===== src/rtl/trail_stack_if.sv =====
// Handshake bundle between the trail stack and its clients: push port from
// propagation/decision logic, backtrack request, and the undo stream.
interface trail_stack_if #(
  parameter int VAR_W    = 32,
  parameter int LVL_W    = 16,
  parameter int REASON_W = 16
);
  logic                push_valid;
  logic                push_ready;
  logic [VAR_W-1:0]    push_var;
  logic                push_value;
  logic [LVL_W-1:0]    push_level;
  logic                push_is_dec;
  logic [REASON_W-1:0] push_reason;

  logic                bt_req;
  logic                bt_ready;
  logic [LVL_W-1:0]    bt_level;
  logic                bt_done;

  logic                undo_valid;
  logic                undo_ready;
  logic [VAR_W-1:0]    undo_var;
  logic                undo_value;
  logic [LVL_W-1:0]    undo_level;
  logic                undo_is_dec;

  modport master (
    output push_valid, push_var, push_value, push_level, push_is_dec, push_reason,
    output bt_req, bt_level, undo_ready,
    input  push_ready, bt_ready, bt_done,
    input  undo_valid, undo_var, undo_value, undo_level, undo_is_dec
  );

  modport slave (
    input  push_valid, push_var, push_value, push_level, push_is_dec, push_reason,
    input  bt_req, bt_level, undo_ready,
    output push_ready, bt_ready, bt_done,
    output undo_valid, undo_var, undo_value, undo_level, undo_is_dec
  );
endinterface


===== src/rtl/trail_stack.sv =====
// Assignment trail held as a LIFO with a multi-cycle backtrack engine that
// streams every entry above the target level out through the undo port.
module trail_stack #(
  parameter int  DEPTH    = 64,
  parameter int  VAR_W    = 32,
  parameter int  LVL_W    = 16,
  parameter int  REASON_W = 16,
  localparam int CNT_W    = $clog2(DEPTH + 1)
) (
  input  logic             clk,
  input  logic             rst,
  trail_stack_if.slave     tif,
  output logic [CNT_W-1:0] count,
  output logic [LVL_W-1:0] top_level,
  output logic             empty,
  output logic             full,
  output logic             overflow,
  output logic             order_err
);

  localparam int IDX_W = (DEPTH > 1) ? $clog2(DEPTH) : 1;
  localparam logic [CNT_W-1:0] CNT_ONE  = CNT_W'(1'b1);
  localparam logic [CNT_W-1:0] CNT_FULL = CNT_W'(DEPTH);

  typedef struct packed {
    logic [VAR_W-1:0]    var_id;
    logic                value;
    logic [LVL_W-1:0]    level;
    logic                is_dec;
    logic [REASON_W-1:0] reason;
  } entry_t;

  typedef enum logic [0:0] {
    IDLE = 1'b0,
    BT   = 1'b1
  } state_t;

  state_t             state_r;
  logic [CNT_W-1:0]   count_r;
  logic [LVL_W-1:0]   tgt_r;
  logic               overflow_r;
  logic               order_err_r;
  entry_t             mem_r [DEPTH];

  logic               full_s;
  logic               empty_s;
  logic [IDX_W-1:0]   top_idx_s;
  logic [IDX_W-1:0]   wr_idx_s;
  logic [VAR_W-1:0]   top_var_s;
  logic               top_value_s;
  logic [LVL_W-1:0]   top_lvl_s;
  logic               top_dec_s;
  logic               cond_s;
  logic               push_ready_s;
  logic               bt_ready_s;
  logic               undo_valid_s;
  logic               bt_done_s;
  logic               push_fire_s;
  logic               bt_fire_s;
  logic               pop_fire_s;
  logic               overflow_set_s;
  logic               order_set_s;
  entry_t             push_entry_s;

  // Occupancy flags, top-of-stack read and handshake decode.
  always_comb begin
    full_s      = (count_r == CNT_FULL);
    empty_s     = (count_r == {CNT_W{1'b0}});
    wr_idx_s    = IDX_W'(count_r);
    if (empty_s) begin
      top_idx_s = {IDX_W{1'b0}};
    end else begin
      top_idx_s = IDX_W'(count_r - CNT_ONE);
    end
    top_var_s   = mem_r[top_idx_s].var_id;
    top_value_s = mem_r[top_idx_s].value;
    top_lvl_s   = mem_r[top_idx_s].level;
    top_dec_s   = mem_r[top_idx_s].is_dec;

    // An empty trail reads as level 0 so nothing is ever popped from it.
    cond_s       = ~empty_s & (top_lvl_s > tgt_r);
    bt_ready_s   = (state_r == IDLE);
    push_ready_s = (state_r == IDLE) & ~full_s & ~tif.bt_req;
    undo_valid_s = (state_r == BT) & cond_s;
    bt_done_s    = (state_r == BT) & ~cond_s;

    push_fire_s    = tif.push_valid & push_ready_s;
    bt_fire_s      = tif.bt_req & bt_ready_s;
    pop_fire_s     = undo_valid_s & tif.undo_ready;
    overflow_set_s = (state_r == IDLE) & tif.push_valid & full_s;
    order_set_s    = push_fire_s & ~empty_s & (tif.push_level < top_lvl_s);

    push_entry_s.var_id = tif.push_var;
    push_entry_s.value  = tif.push_value;
    push_entry_s.level  = tif.push_level;
    push_entry_s.is_dec = tif.push_is_dec;
    push_entry_s.reason = tif.push_reason;
  end

  // Trail storage; contents are left as-is across reset.
  always_ff @(posedge clk) begin
    if (!rst && push_fire_s) begin
      mem_r[wr_idx_s] <= push_entry_s;
    end
  end

  // Control FSM: pushes and backtrack capture in IDLE, pop stream in BT.
  always_ff @(posedge clk) begin
    if (rst) begin
      state_r     <= IDLE;
      count_r     <= {CNT_W{1'b0}};
      tgt_r       <= {LVL_W{1'b0}};
      overflow_r  <= 1'b0;
      order_err_r <= 1'b0;
    end else begin
      case (state_r)
        IDLE: begin
          if (push_fire_s) begin
            count_r <= count_r + CNT_ONE;
          end
          if (overflow_set_s) begin
            overflow_r <= 1'b1;
          end
          if (order_set_s) begin
            order_err_r <= 1'b1;
          end
          if (bt_fire_s) begin
            tgt_r   <= tif.bt_level;
            state_r <= BT;
          end
        end
        BT: begin
          if (bt_done_s) begin
            state_r <= IDLE;
          end else if (pop_fire_s) begin
            count_r <= count_r - CNT_ONE;
          end
        end
        default: begin
          state_r <= IDLE;
        end
      endcase
    end
  end

  assign tif.push_ready  = push_ready_s;
  assign tif.bt_ready    = bt_ready_s;
  assign tif.bt_done     = bt_done_s;
  assign tif.undo_valid  = undo_valid_s;
  assign tif.undo_var    = top_var_s;
  assign tif.undo_value  = top_value_s;
  assign tif.undo_level  = top_lvl_s;
  assign tif.undo_is_dec = top_dec_s;

  assign count     = count_r;
  assign top_level = empty_s ? {LVL_W{1'b0}} : top_lvl_s;
  assign empty     = empty_s;
  assign full      = full_s;
  assign overflow  = overflow_r;
  assign order_err = order_err_r;

endmodule


===== src/flat_wrapper.sv =====
// flat-port wrapper written by rule: the top's interface ports become plain ports
module trail_stack_flat 
#(
  parameter int  DEPTH    = 64,
  parameter int  VAR_W    = 32,
  parameter int  LVL_W    = 16,
  parameter int  REASON_W = 16,
  localparam int CNT_W    = $clog2(DEPTH + 1)
)
  (clk, rst, count, top_level, empty, full, overflow, order_err, tif_push_valid, tif_push_var, tif_push_value, tif_push_level, tif_push_is_dec, tif_push_reason, tif_bt_req, tif_bt_level, tif_undo_ready, tif_push_ready, tif_bt_ready, tif_bt_done, tif_undo_valid, tif_undo_var, tif_undo_value, tif_undo_level, tif_undo_is_dec);
  trail_stack_if #(.VAR_W(VAR_W), .LVL_W(LVL_W), .REASON_W(REASON_W)) tif_i ();
  input  logic clk;
  input  logic rst;
  output logic [CNT_W-1:0] count;
  output logic [LVL_W-1:0] top_level;
  output logic empty;
  output logic full;
  output logic overflow;
  output logic order_err;
  input wire logic [$bits(tif_i.push_valid)-1:0] tif_push_valid;
  input wire logic [$bits(tif_i.push_var)-1:0] tif_push_var;
  input wire logic [$bits(tif_i.push_value)-1:0] tif_push_value;
  input wire logic [$bits(tif_i.push_level)-1:0] tif_push_level;
  input wire logic [$bits(tif_i.push_is_dec)-1:0] tif_push_is_dec;
  input wire logic [$bits(tif_i.push_reason)-1:0] tif_push_reason;
  input wire logic [$bits(tif_i.bt_req)-1:0] tif_bt_req;
  input wire logic [$bits(tif_i.bt_level)-1:0] tif_bt_level;
  input wire logic [$bits(tif_i.undo_ready)-1:0] tif_undo_ready;
  output wire logic [$bits(tif_i.push_ready)-1:0] tif_push_ready;
  output wire logic [$bits(tif_i.bt_ready)-1:0] tif_bt_ready;
  output wire logic [$bits(tif_i.bt_done)-1:0] tif_bt_done;
  output wire logic [$bits(tif_i.undo_valid)-1:0] tif_undo_valid;
  output wire logic [$bits(tif_i.undo_var)-1:0] tif_undo_var;
  output wire logic [$bits(tif_i.undo_value)-1:0] tif_undo_value;
  output wire logic [$bits(tif_i.undo_level)-1:0] tif_undo_level;
  output wire logic [$bits(tif_i.undo_is_dec)-1:0] tif_undo_is_dec;
  assign tif_i.push_valid = tif_push_valid;
  assign tif_i.push_var = tif_push_var;
  assign tif_i.push_value = tif_push_value;
  assign tif_i.push_level = tif_push_level;
  assign tif_i.push_is_dec = tif_push_is_dec;
  assign tif_i.push_reason = tif_push_reason;
  assign tif_i.bt_req = tif_bt_req;
  assign tif_i.bt_level = tif_bt_level;
  assign tif_i.undo_ready = tif_undo_ready;
  assign tif_push_ready = tif_i.push_ready;
  assign tif_bt_ready = tif_i.bt_ready;
  assign tif_bt_done = tif_i.bt_done;
  assign tif_undo_valid = tif_i.undo_valid;
  assign tif_undo_var = tif_i.undo_var;
  assign tif_undo_value = tif_i.undo_value;
  assign tif_undo_level = tif_i.undo_level;
  assign tif_undo_is_dec = tif_i.undo_is_dec;
  trail_stack #(.DEPTH(DEPTH), .VAR_W(VAR_W), .LVL_W(LVL_W), .REASON_W(REASON_W)) u_core (.clk(clk), .rst(rst), .tif(tif_i), .count(count), .top_level(top_level), .empty(empty), .full(full), .overflow(overflow), .order_err(order_err));
endmodule

===== config.mk =====
export PLATFORM = asap7
export DESIGN_NAME = trail_stack_flat
export DESIGN_NICKNAME = d
export VERILOG_FILES = /design/src/rtl/trail_stack_if.sv /design/src/rtl/trail_stack.sv /design/src/flat_wrapper.sv
export SDC_FILE = /design/constraint.sdc
export NUM_CORES = 2
export LEC_CHECK = 0
export BUFFER_PORTS_ARGS = -buffer_cell BUFx2_ASAP7_75t_R
export CAP_MARGIN = 0
export CORE_ASPECT_RATIO = 1.1
export CORE_MARGIN = 1
export CORE_UTILIZATION = 59
export CORNER = TC
export CTS_BUF_LIST = BUFx8_ASAP7_75t_R
export CTS_CLUSTER_SIZE = 8
export DETAILED_ROUTE_END_ITERATION = 6
export PLACE_DENSITY_LB_ADDON = 0.08
export SETUP_SLACK_MARGIN = 5.0
export SYNTH_ARGS = -nofsm -noshare
export SYNTH_HDL_FRONTEND = slang
export SYNTH_MEMORY_MAX_BITS = 65536
export SYNTH_SLANG_ARGS = --single-unit

===== constraint.sdc =====
# times in ps, capacitances in fF
create_clock -name clk -period 990 [get_ports clk]
set_input_delay 49.5 -clock clk [delete_from_list [all_inputs] [get_ports clk]]
set_output_delay 49.5 -clock clk [all_outputs]
set_load 10 [all_outputs]

# After elaboration in Yosys (flattened, before gate mapping)
# Memories as Yosys holds them, arrays and structs flattened.
# Index checks and enable logic that the tools add are counted.
dict set report totals {
  regBits 26
  mem_bits_rw 4224
  output_inout_bits 81
  mem_count 1
}
dict set report op_classes {
  n_addsub 2
  magnitude_cmp 2
  eq_ne 4
  mux 11
  bitwise_logic 17
  n_reduce_logical 7
}
# name words word_bits read_ports rd_clocked_by_memory_dff write_ports line_no
set mem_list {}
lappend mem_list {u_core.mem_r 64 66 1 0 1 trail_stack.sv:43} ;# entry_t mem_r [DEPTH];
# op n
set ops {}
lappend ops {{7-bit 2-to-1 mux} 3}
lappend ops {{16-bit > comparator} 1}
lappend ops {{16-bit < comparator} 1}
lappend ops {{16-bit 2-to-1 mux} 1}
lappend ops {{7-bit case mux with 2 select lines} 1}
lappend ops {{1-bit AND} 12}
lappend ops {{7-bit by 1-bit adder with 7-bit output (second input constant)} 1}
lappend ops {{7-bit == test (second input constant)} 1}
lappend ops {{7-bit zero test} 1}
lappend ops {{7-bit by 1-bit subtractor with 7-bit output (second input constant)} 1}
lappend ops {{6-bit 2-to-1 mux} 1}
lappend ops {{2-bit AND reduction} 3}
lappend ops {{1-bit inverter} 5}
lappend ops {{1-bit 2-to-1 mux} 4}
lappend ops {{2-bit != test (second input constant)} 2}
lappend ops {{3-bit AND reduction} 1}
lappend ops {{2-bit by 1-bit != test with 1-bit output (second input constant)} 1}
lappend ops {{1-bit case mux with 2 select lines} 1}
lappend ops {{1-bit logical AND} 1}
lappend ops {{1-bit zero test} 1}

# Depth between registers and ports, before layout
# An unclocked memory read counts as a cell.
dict set report depth {
  word_depth 10
  ltp_mapped 20
  depth_no_buf 16
}

# Worst setup path before layout
# No wires, ideal clock.
dict set report synth_timing {
  path_type {flip-flop to flip-flop}
  from {register u_core.count_r[3] (netlist: u_core.count[3])}
  to {register u_core.state_r}
  setup_time_ps 20.2
  t_arrival_ps 679.5
  t_required_ps 969.8
  path_slack_ps 290.3
  path_stages_with_launch 17
  cell_sequence {DFFHQNx1 > BUFx6f > INVx2 > OR3x2 > INVx1 > BUFx2 > OR3x1 > AO21x1 > AND4x1 > OA31x2 > AOI221x1 > XOR2x2 > AND4x1 > AND4x1 > AO221x2 > AND3x1 > OA21x2}
}
dict set report synth_via {
  elab_chain_cells 9
  elab_cells_between_ends 11
}
# item line_no
set synth_rtl {}
lappend synth_rtl {{start, declared} trail_stack.sv:39} ;# logic [CNT_W-1:0] count_r;
lappend synth_rtl {{start signal, assigned} trail_stack.sv:111} ;# count_r <= {CNT_W{1'b0}};
lappend synth_rtl {{start signal, assigned} trail_stack.sv:119} ;# count_r <= count_r + CNT_ONE;
lappend synth_rtl {{start signal, assigned} trail_stack.sv:136} ;# count_r <= count_r - CNT_ONE;
lappend synth_rtl {{7-bit by 1-bit subtractor with 7-bit output or 7-bit zero test (tied branches)} {trail_stack.sv:73, trail_stack.sv:68}}
lappend synth_rtl {{6-bit 2-to-1 mux (*)} trail_stack.sv:70} ;# if (empty_s) begin
lappend synth_rtl {{memory 64 x 66 bit (*)} --}
lappend synth_rtl {{via tif_undo_level[14]} flat_wrapper.sv:35} ;# output wire logic [$bits(tif_i.undo_level)-1:0] tif_undo_level;
lappend synth_rtl {{16-bit > comparator (*)} trail_stack.sv:81} ;# cond_s = ~empty_s & (top_lvl_s > tgt_r);
lappend synth_rtl {{1-bit AND (*)} trail_stack.sv:81}
lappend synth_rtl {{1-bit inverter (*)} trail_stack.sv:85} ;# bt_done_s = (state_r == BT) & ~cond_s;
lappend synth_rtl {{1-bit AND (*)} trail_stack.sv:85}
lappend synth_rtl {{1-bit 2-to-1 mux (*)} trail_stack.sv:133} ;# if (bt_done_s) begin
lappend synth_rtl {{1-bit case mux with 2 select lines (*)} trail_stack.sv:116} ;# case (state_r)
lappend synth_rtl {{end signal, assigned} trail_stack.sv:129} ;# state_r <= BT;
lappend synth_rtl {{end signal, assigned} trail_stack.sv:134} ;# state_r <= IDLE;
lappend synth_rtl {{end signal, assigned} trail_stack.sv:140} ;# state_r <= IDLE;
lappend synth_rtl {{end, declared} trail_stack.sv:38} ;# state_t state_r;
# The timed path passes the listed nets; every way through them passes the cells marked *.
# A chain may end at the register's enable or synchronous reset.

# Final worst setup path
dict set report layout_timing {
  from {register u_core.count_r[0] (netlist: u_core.count[0])}
  to {output port tif_undo_valid}
}
dict set report layout_via {
  elab_chain_cells 6
  elab_cells_between_ends 8
}
# item line_no
set layout_rtl {}
lappend layout_rtl {{7-bit by 1-bit subtractor with 7-bit output or 7-bit zero test (tied branches)} {trail_stack.sv:73, trail_stack.sv:68}}
lappend layout_rtl {{6-bit 2-to-1 mux} trail_stack.sv:70}
lappend layout_rtl {{memory 64 x 66 bit} --}
lappend layout_rtl {{16-bit > comparator} trail_stack.sv:81}
lappend layout_rtl {{1-bit AND (*)} trail_stack.sv:81}
lappend layout_rtl {{1-bit AND (*)} trail_stack.sv:84} ;# undo_valid_s = (state_r == BT) & cond_s;
lappend layout_rtl {{end, declared} flat_wrapper.sv:32} ;# output wire logic [$bits(tif_i.undo_valid)-1:0] tif_undo_valid;
# Mark *: on every way between the ends. The rest lies on a longest branch, timed or not.

==> flow_summary_export.csv <==
group,metric,value,unit
run_status,status,"finished with violations",
run_status,violations,"max-slew violations",
setup_path,critPathSlowestCell,"DFFHQNx3",
pwr,clkPwrFrac,20.7,%
setup_path,path_cells,"BUFx6f > BUFx3 > AND2x2 > AO32x2 > BUFx6f > OR3x1 > OA211x2 > AO33x2 > OA211x2 > AOI21x1 > XOR2x1 > AND4x1 > AO221x1 > AO221x2 > AND3x1 > BUFx2",
routing,wl_m3,28.27,mm
timing,fin_crit,967.6,ps
timing,slew_headroom,-39.54,%
setup_path,cp-start-kind,"flop",
setup_path,crit_end,"tif_undo_valid",
setup_path,cp_max_fo,65,
yosys,synth-seq-cells,3226,
timing,tightest_slew,446.5,ps
yosys,synth_comb_area_leader,"compound AO/OA/AOI/OAI gates",
yosys,synth_area_leaders,"DFFHQNx1, AO21x1, NOR2x1, BUFx2, AO221x1",
clock_tree,cts_tree,"built",
pwr,p_int,0.008722,W
routing,drcViolationCount,0,
global_route,track_usage,18.02,%
clock_tree,clk_path_buf_depth,4,
hold_path,hold_class,"in2reg",
timing,hold_viol,0,
yosys,synth_compound_area_share,28.15,%
routing,m2Wirelength,20.30,mm
setup_path,cpPeakStageDelay,71,ps
setup_path,r2r_end,"u_core.count[3]",
pwr,p_switching,0.005245,W
timing,maxSlewViolCount,144,
yosys,synth_warnings,1,
yosys,synthXorXnorAreaFrac,0.2237,%
routing,detail-route-antenna-nets,0,
floorplanning,num_rows,231,
pwr,max-vdd-ir-drop,4664,uV
yosys,synth_cells,15840,
setup_path,r2r_slack,173,ps
clock_tree,cts_root_buf,"BUFx8",
setup_path,ff2ff_path_depth,18,
timing,fin_worst_skew,11.52,ps
setup_path,endpoint_kind,"primary output",
global_route,grt_max_degree,168,
pwr,powerDensity,6541,mW/mm^2
clock_tree,cts_sinks,3226,
global_route,gr-total-overflow,0,
yosys,postSynth.asyncResetShare,0,%
setup_path,crit_cells,16,
floorplanning,dieArea,0.003801,sq mm
timing,fin_tns_setup,0,ps
setup_path,crit_required,941,ps
final_layout,final_nets,15290,
timing,rsz0062_at_grt,"no",
yosys,synth_area_leader_cell,"DFFHQNx1",
routing,wl,59.82,mm
routing,route.vias.total,151700,
floorplanning,num_io_pins,168,
pwr,power_frac_comb,44.8,%
floorplanning,initial_core_util,59.24,%
pwr,p_seq_share,34.5,%
routing,avgViaCountPerCell,9.515,
clock_tree,clk_latency,144,ps
final_layout,diodes,0,
yosys,yosysSeqAreaShare,44.81,%
yosys,syn-cell-area,0.002099,sq mm
timing,whs,14.58,ps
placement,portBuffers,151,
timing,finalCritPeriodShare,97.73,%
setup_path,critical-path-top-delay-family,"compound AO/OA/AOI/OAI gates",
floorplanning,fp.coreArea,0.003543,sq mm
yosys,synthAdderAreaFrac,0.06876,%
flow_run,drv_cap,0,
setup_path,cp.arrival,918,ps
setup_path,crit_start,"u_core.count[0]",
clock_tree,cts_htree_levels,5,
yosys,synthSimpleGateAreaFrac,20.44,%
final_layout,syn_to_final_growth,1.733,%
final_layout,fin_util,60.27,%
timing,max_freq,1.034,GHz
yosys,synth.avg_cell_area,0.1325,sq um
setup_path,critPathKind,"reg2out",
pwr,switching_share,37.55,%
clock_tree,clk_pin_slew,14,ps
pwr,cellLeakagePower,1999,nW
global_route,grt_pass1_vias,132600,
yosys,netlist.area_leader.share,44.81,%
final_layout,drive_gt1_share,19.26,%
routing,drtIter0Drc,4327,
yosys,syn_nets,15930,
routing,wl_m4,9.419,mm
routing,wl_per_cell,3.752,microns
global_route,grt_pass1_wl,84.04,mm
yosys,synth_cell_types,55,
clock_tree,cts_buffers,441,
placement,place_congestion,0.6006,
yosys,ys.flop_type,"DFFHQNx1",
setup_path,path_buf_inv,4,
placement,dp_hpwl,32.36,mm
routing,dr.pass1.iters,6,
setup_path,r2r_start,"u_core.count[0]",
floorplanning,fp.dieW,58.87,microns
floorplanning,die_y,64.56,microns
timing,finalSetupViolCount,0,
==> kinds of logic (layout without fill, tap and decap cells) <==
logic type               Yosys count  count (layout)
AO/OA/AOI/OAI                   5872            5872
AND/OR/NAND/NOR                 4881            4881
flip-flops                      3226            3226
XOR/XNOR                          29              29
buffers and inverters           1819            1229
adder cells (fa/ha/maj)           11              11
==> cell usage in the layout, fill, tap and decap left out, types with 54 or more instances in the layout <==
cell      count
NAND2x1     104
BUFx8       451
OA211x2     435
AND3x1      221
INVx1        95
NOR2x1     3255
AO21x1     4241
AO221x1     560
OR3x1       257
DFFHQNx1   3221
BUFx3       225
OR2x2        79
BUFx6f       92
OA21x2      123
AO22x1      118
BUFx2       312
OA22x2       54
AND2x2      895
AO222x2     113
AO32x1       61
==> power by group through the flow <==
stage	sequential, W	combinational, W	clock (W)
finish	0.00482	0.00626	0.00289
global route	0.00484	0.00642	0.00301
CTS	0.00483	0.00615	0.00288
detailed placement	0.00493	0.00612	0
global placement	0.00492	0.00610	0
floorplan	0.00490	0.00515	0
==> stage by stage <==
stage / cells / setup WS, ps / total power (W) / cell area [sq um]
final: 15940 / 22.44 / 0.01397 / 2135
after CTS: 15930 / 14.91 / 0.01385 / 2134
after detailed placement: 15280 / 185.0 / 0.01105 / 2040
after global routing: 15940 / 9.381 / 0.01427 / 2135
after floorplan: 15840 / 290.3 / 0.01004 / 2099
after global placement: 15280 / 189.1 / 0.01102 / 2040
==> repair_timing <==
action | 4_1_cts | 5_1_grt
hold buffers | 161 | 0
hold endpoints to repair | 1931 | 0
setup buffers | 0 | 9
setup endpoints to repair | 0 | 2
resized for setup | 0 | 4
==> layer usage <==
metal	vias to the layer above	global-route usage [%]	part of all wire, %
M1	53320	-	-
M2	83740	42.18	34
M3	13260	36.47	47
M4	1324	5.941	16
M5	54	3.434	2.9
M6	7	0.05156	0.10
M7	-	0.05472	0.037
==> area by class of cell <==
| class | count | area [sq um] |
|---|---|---|
| Timing Repair Buffer | 662 | 62.81 |
| Sequential cell | 3226 | 940.8 |
| Multi-Input combinational cell | 10790 | 1026 |
| Clock buffer | 451 | 78.91 |
| Tap cell | 695 | 20.27 |
| Fill cell | 17300 | 1408 |
| Clock inverter | 39 | 3.003 |
| Inverter | 77 | 3.514 |
==> worst min path at each step <==
stage                         startpoint                    to  slack (ps)  cells after the start
detailed placement  u_core.mem_r[19][18]  u_core.mem_r[19][18]          66                      2
global placement    u_core.mem_r[19][33]  u_core.mem_r[19][33]          65                      2
CTS                      tif_bt_level[5]       u_core.tgt_r[5]        0.07                      7
floorplan           u_core.mem_r[19][33]  u_core.mem_r[19][33]          63                      2
global route            tif_push_var[18]  u_core.mem_r[38][52]           5                      4
finish                  tif_push_var[18]  u_core.mem_r[39][52]          15                      4
==> worst register-to-register path, delay by kind of cell (launching register included) <==
kind / cells / stage delay (ps)
flip-flops: 1 / 71
AND/OR/NAND/NOR: 7 / 226
buffers and inverters: 4 / 122
XOR/XNOR: 1 / 25
AO/OA/AOI/OAI: 6 / 361
==> cells in the mapped netlist, types with 5 or more instances <==
| master | instances |
|---|---|
| AND2x2 | 895 |
| AND3x1 | 221 |
| AND3x2 | 6 |
| AND4x1 | 24 |
| AO21x1 | 4244 |
| AO221x1 | 560 |
| AO222x2 | 113 |
| AO22x1 | 119 |
| AO31x2 | 5 |
| AO32x1 | 62 |
| AOI211x1 | 13 |
| AOI21x1 | 19 |
| AOI221x1 | 5 |
| AOI22x1 | 10 |
| BUFx2 | 1685 |
| BUFx3 | 34 |
| BUFx4f | 6 |
| BUFx6f | 15 |
| DFFHQNx1 | 3226 |
| INVx1 | 73 |
| MAJx2 | 11 |
| NAND2x1 | 105 |
| NOR2x1 | 3255 |
| OA211x2 | 435 |
| OA21x2 | 123 |
| OA222x2 | 20 |
| OA22x2 | 54 |
| OA33x2 | 9 |
| OAI21x1 | 34 |
| OAI22x1 | 37 |
| OR2x2 | 79 |
| OR3x1 | 257 |
| OR4x1 | 23 |
| XNOR2x2 | 17 |
| XOR2x2 | 9 |
==> flip-flops by register name, indices dropped and copies added, names as in the netlist <==
name	flops
u_core.state_r	1
u_core.overflow	1
u_core.count	7
u_core.order_err	1
u_core.tgt_r	16
u_core.mem_r	3200
Power figures use the tool's default switching activity.
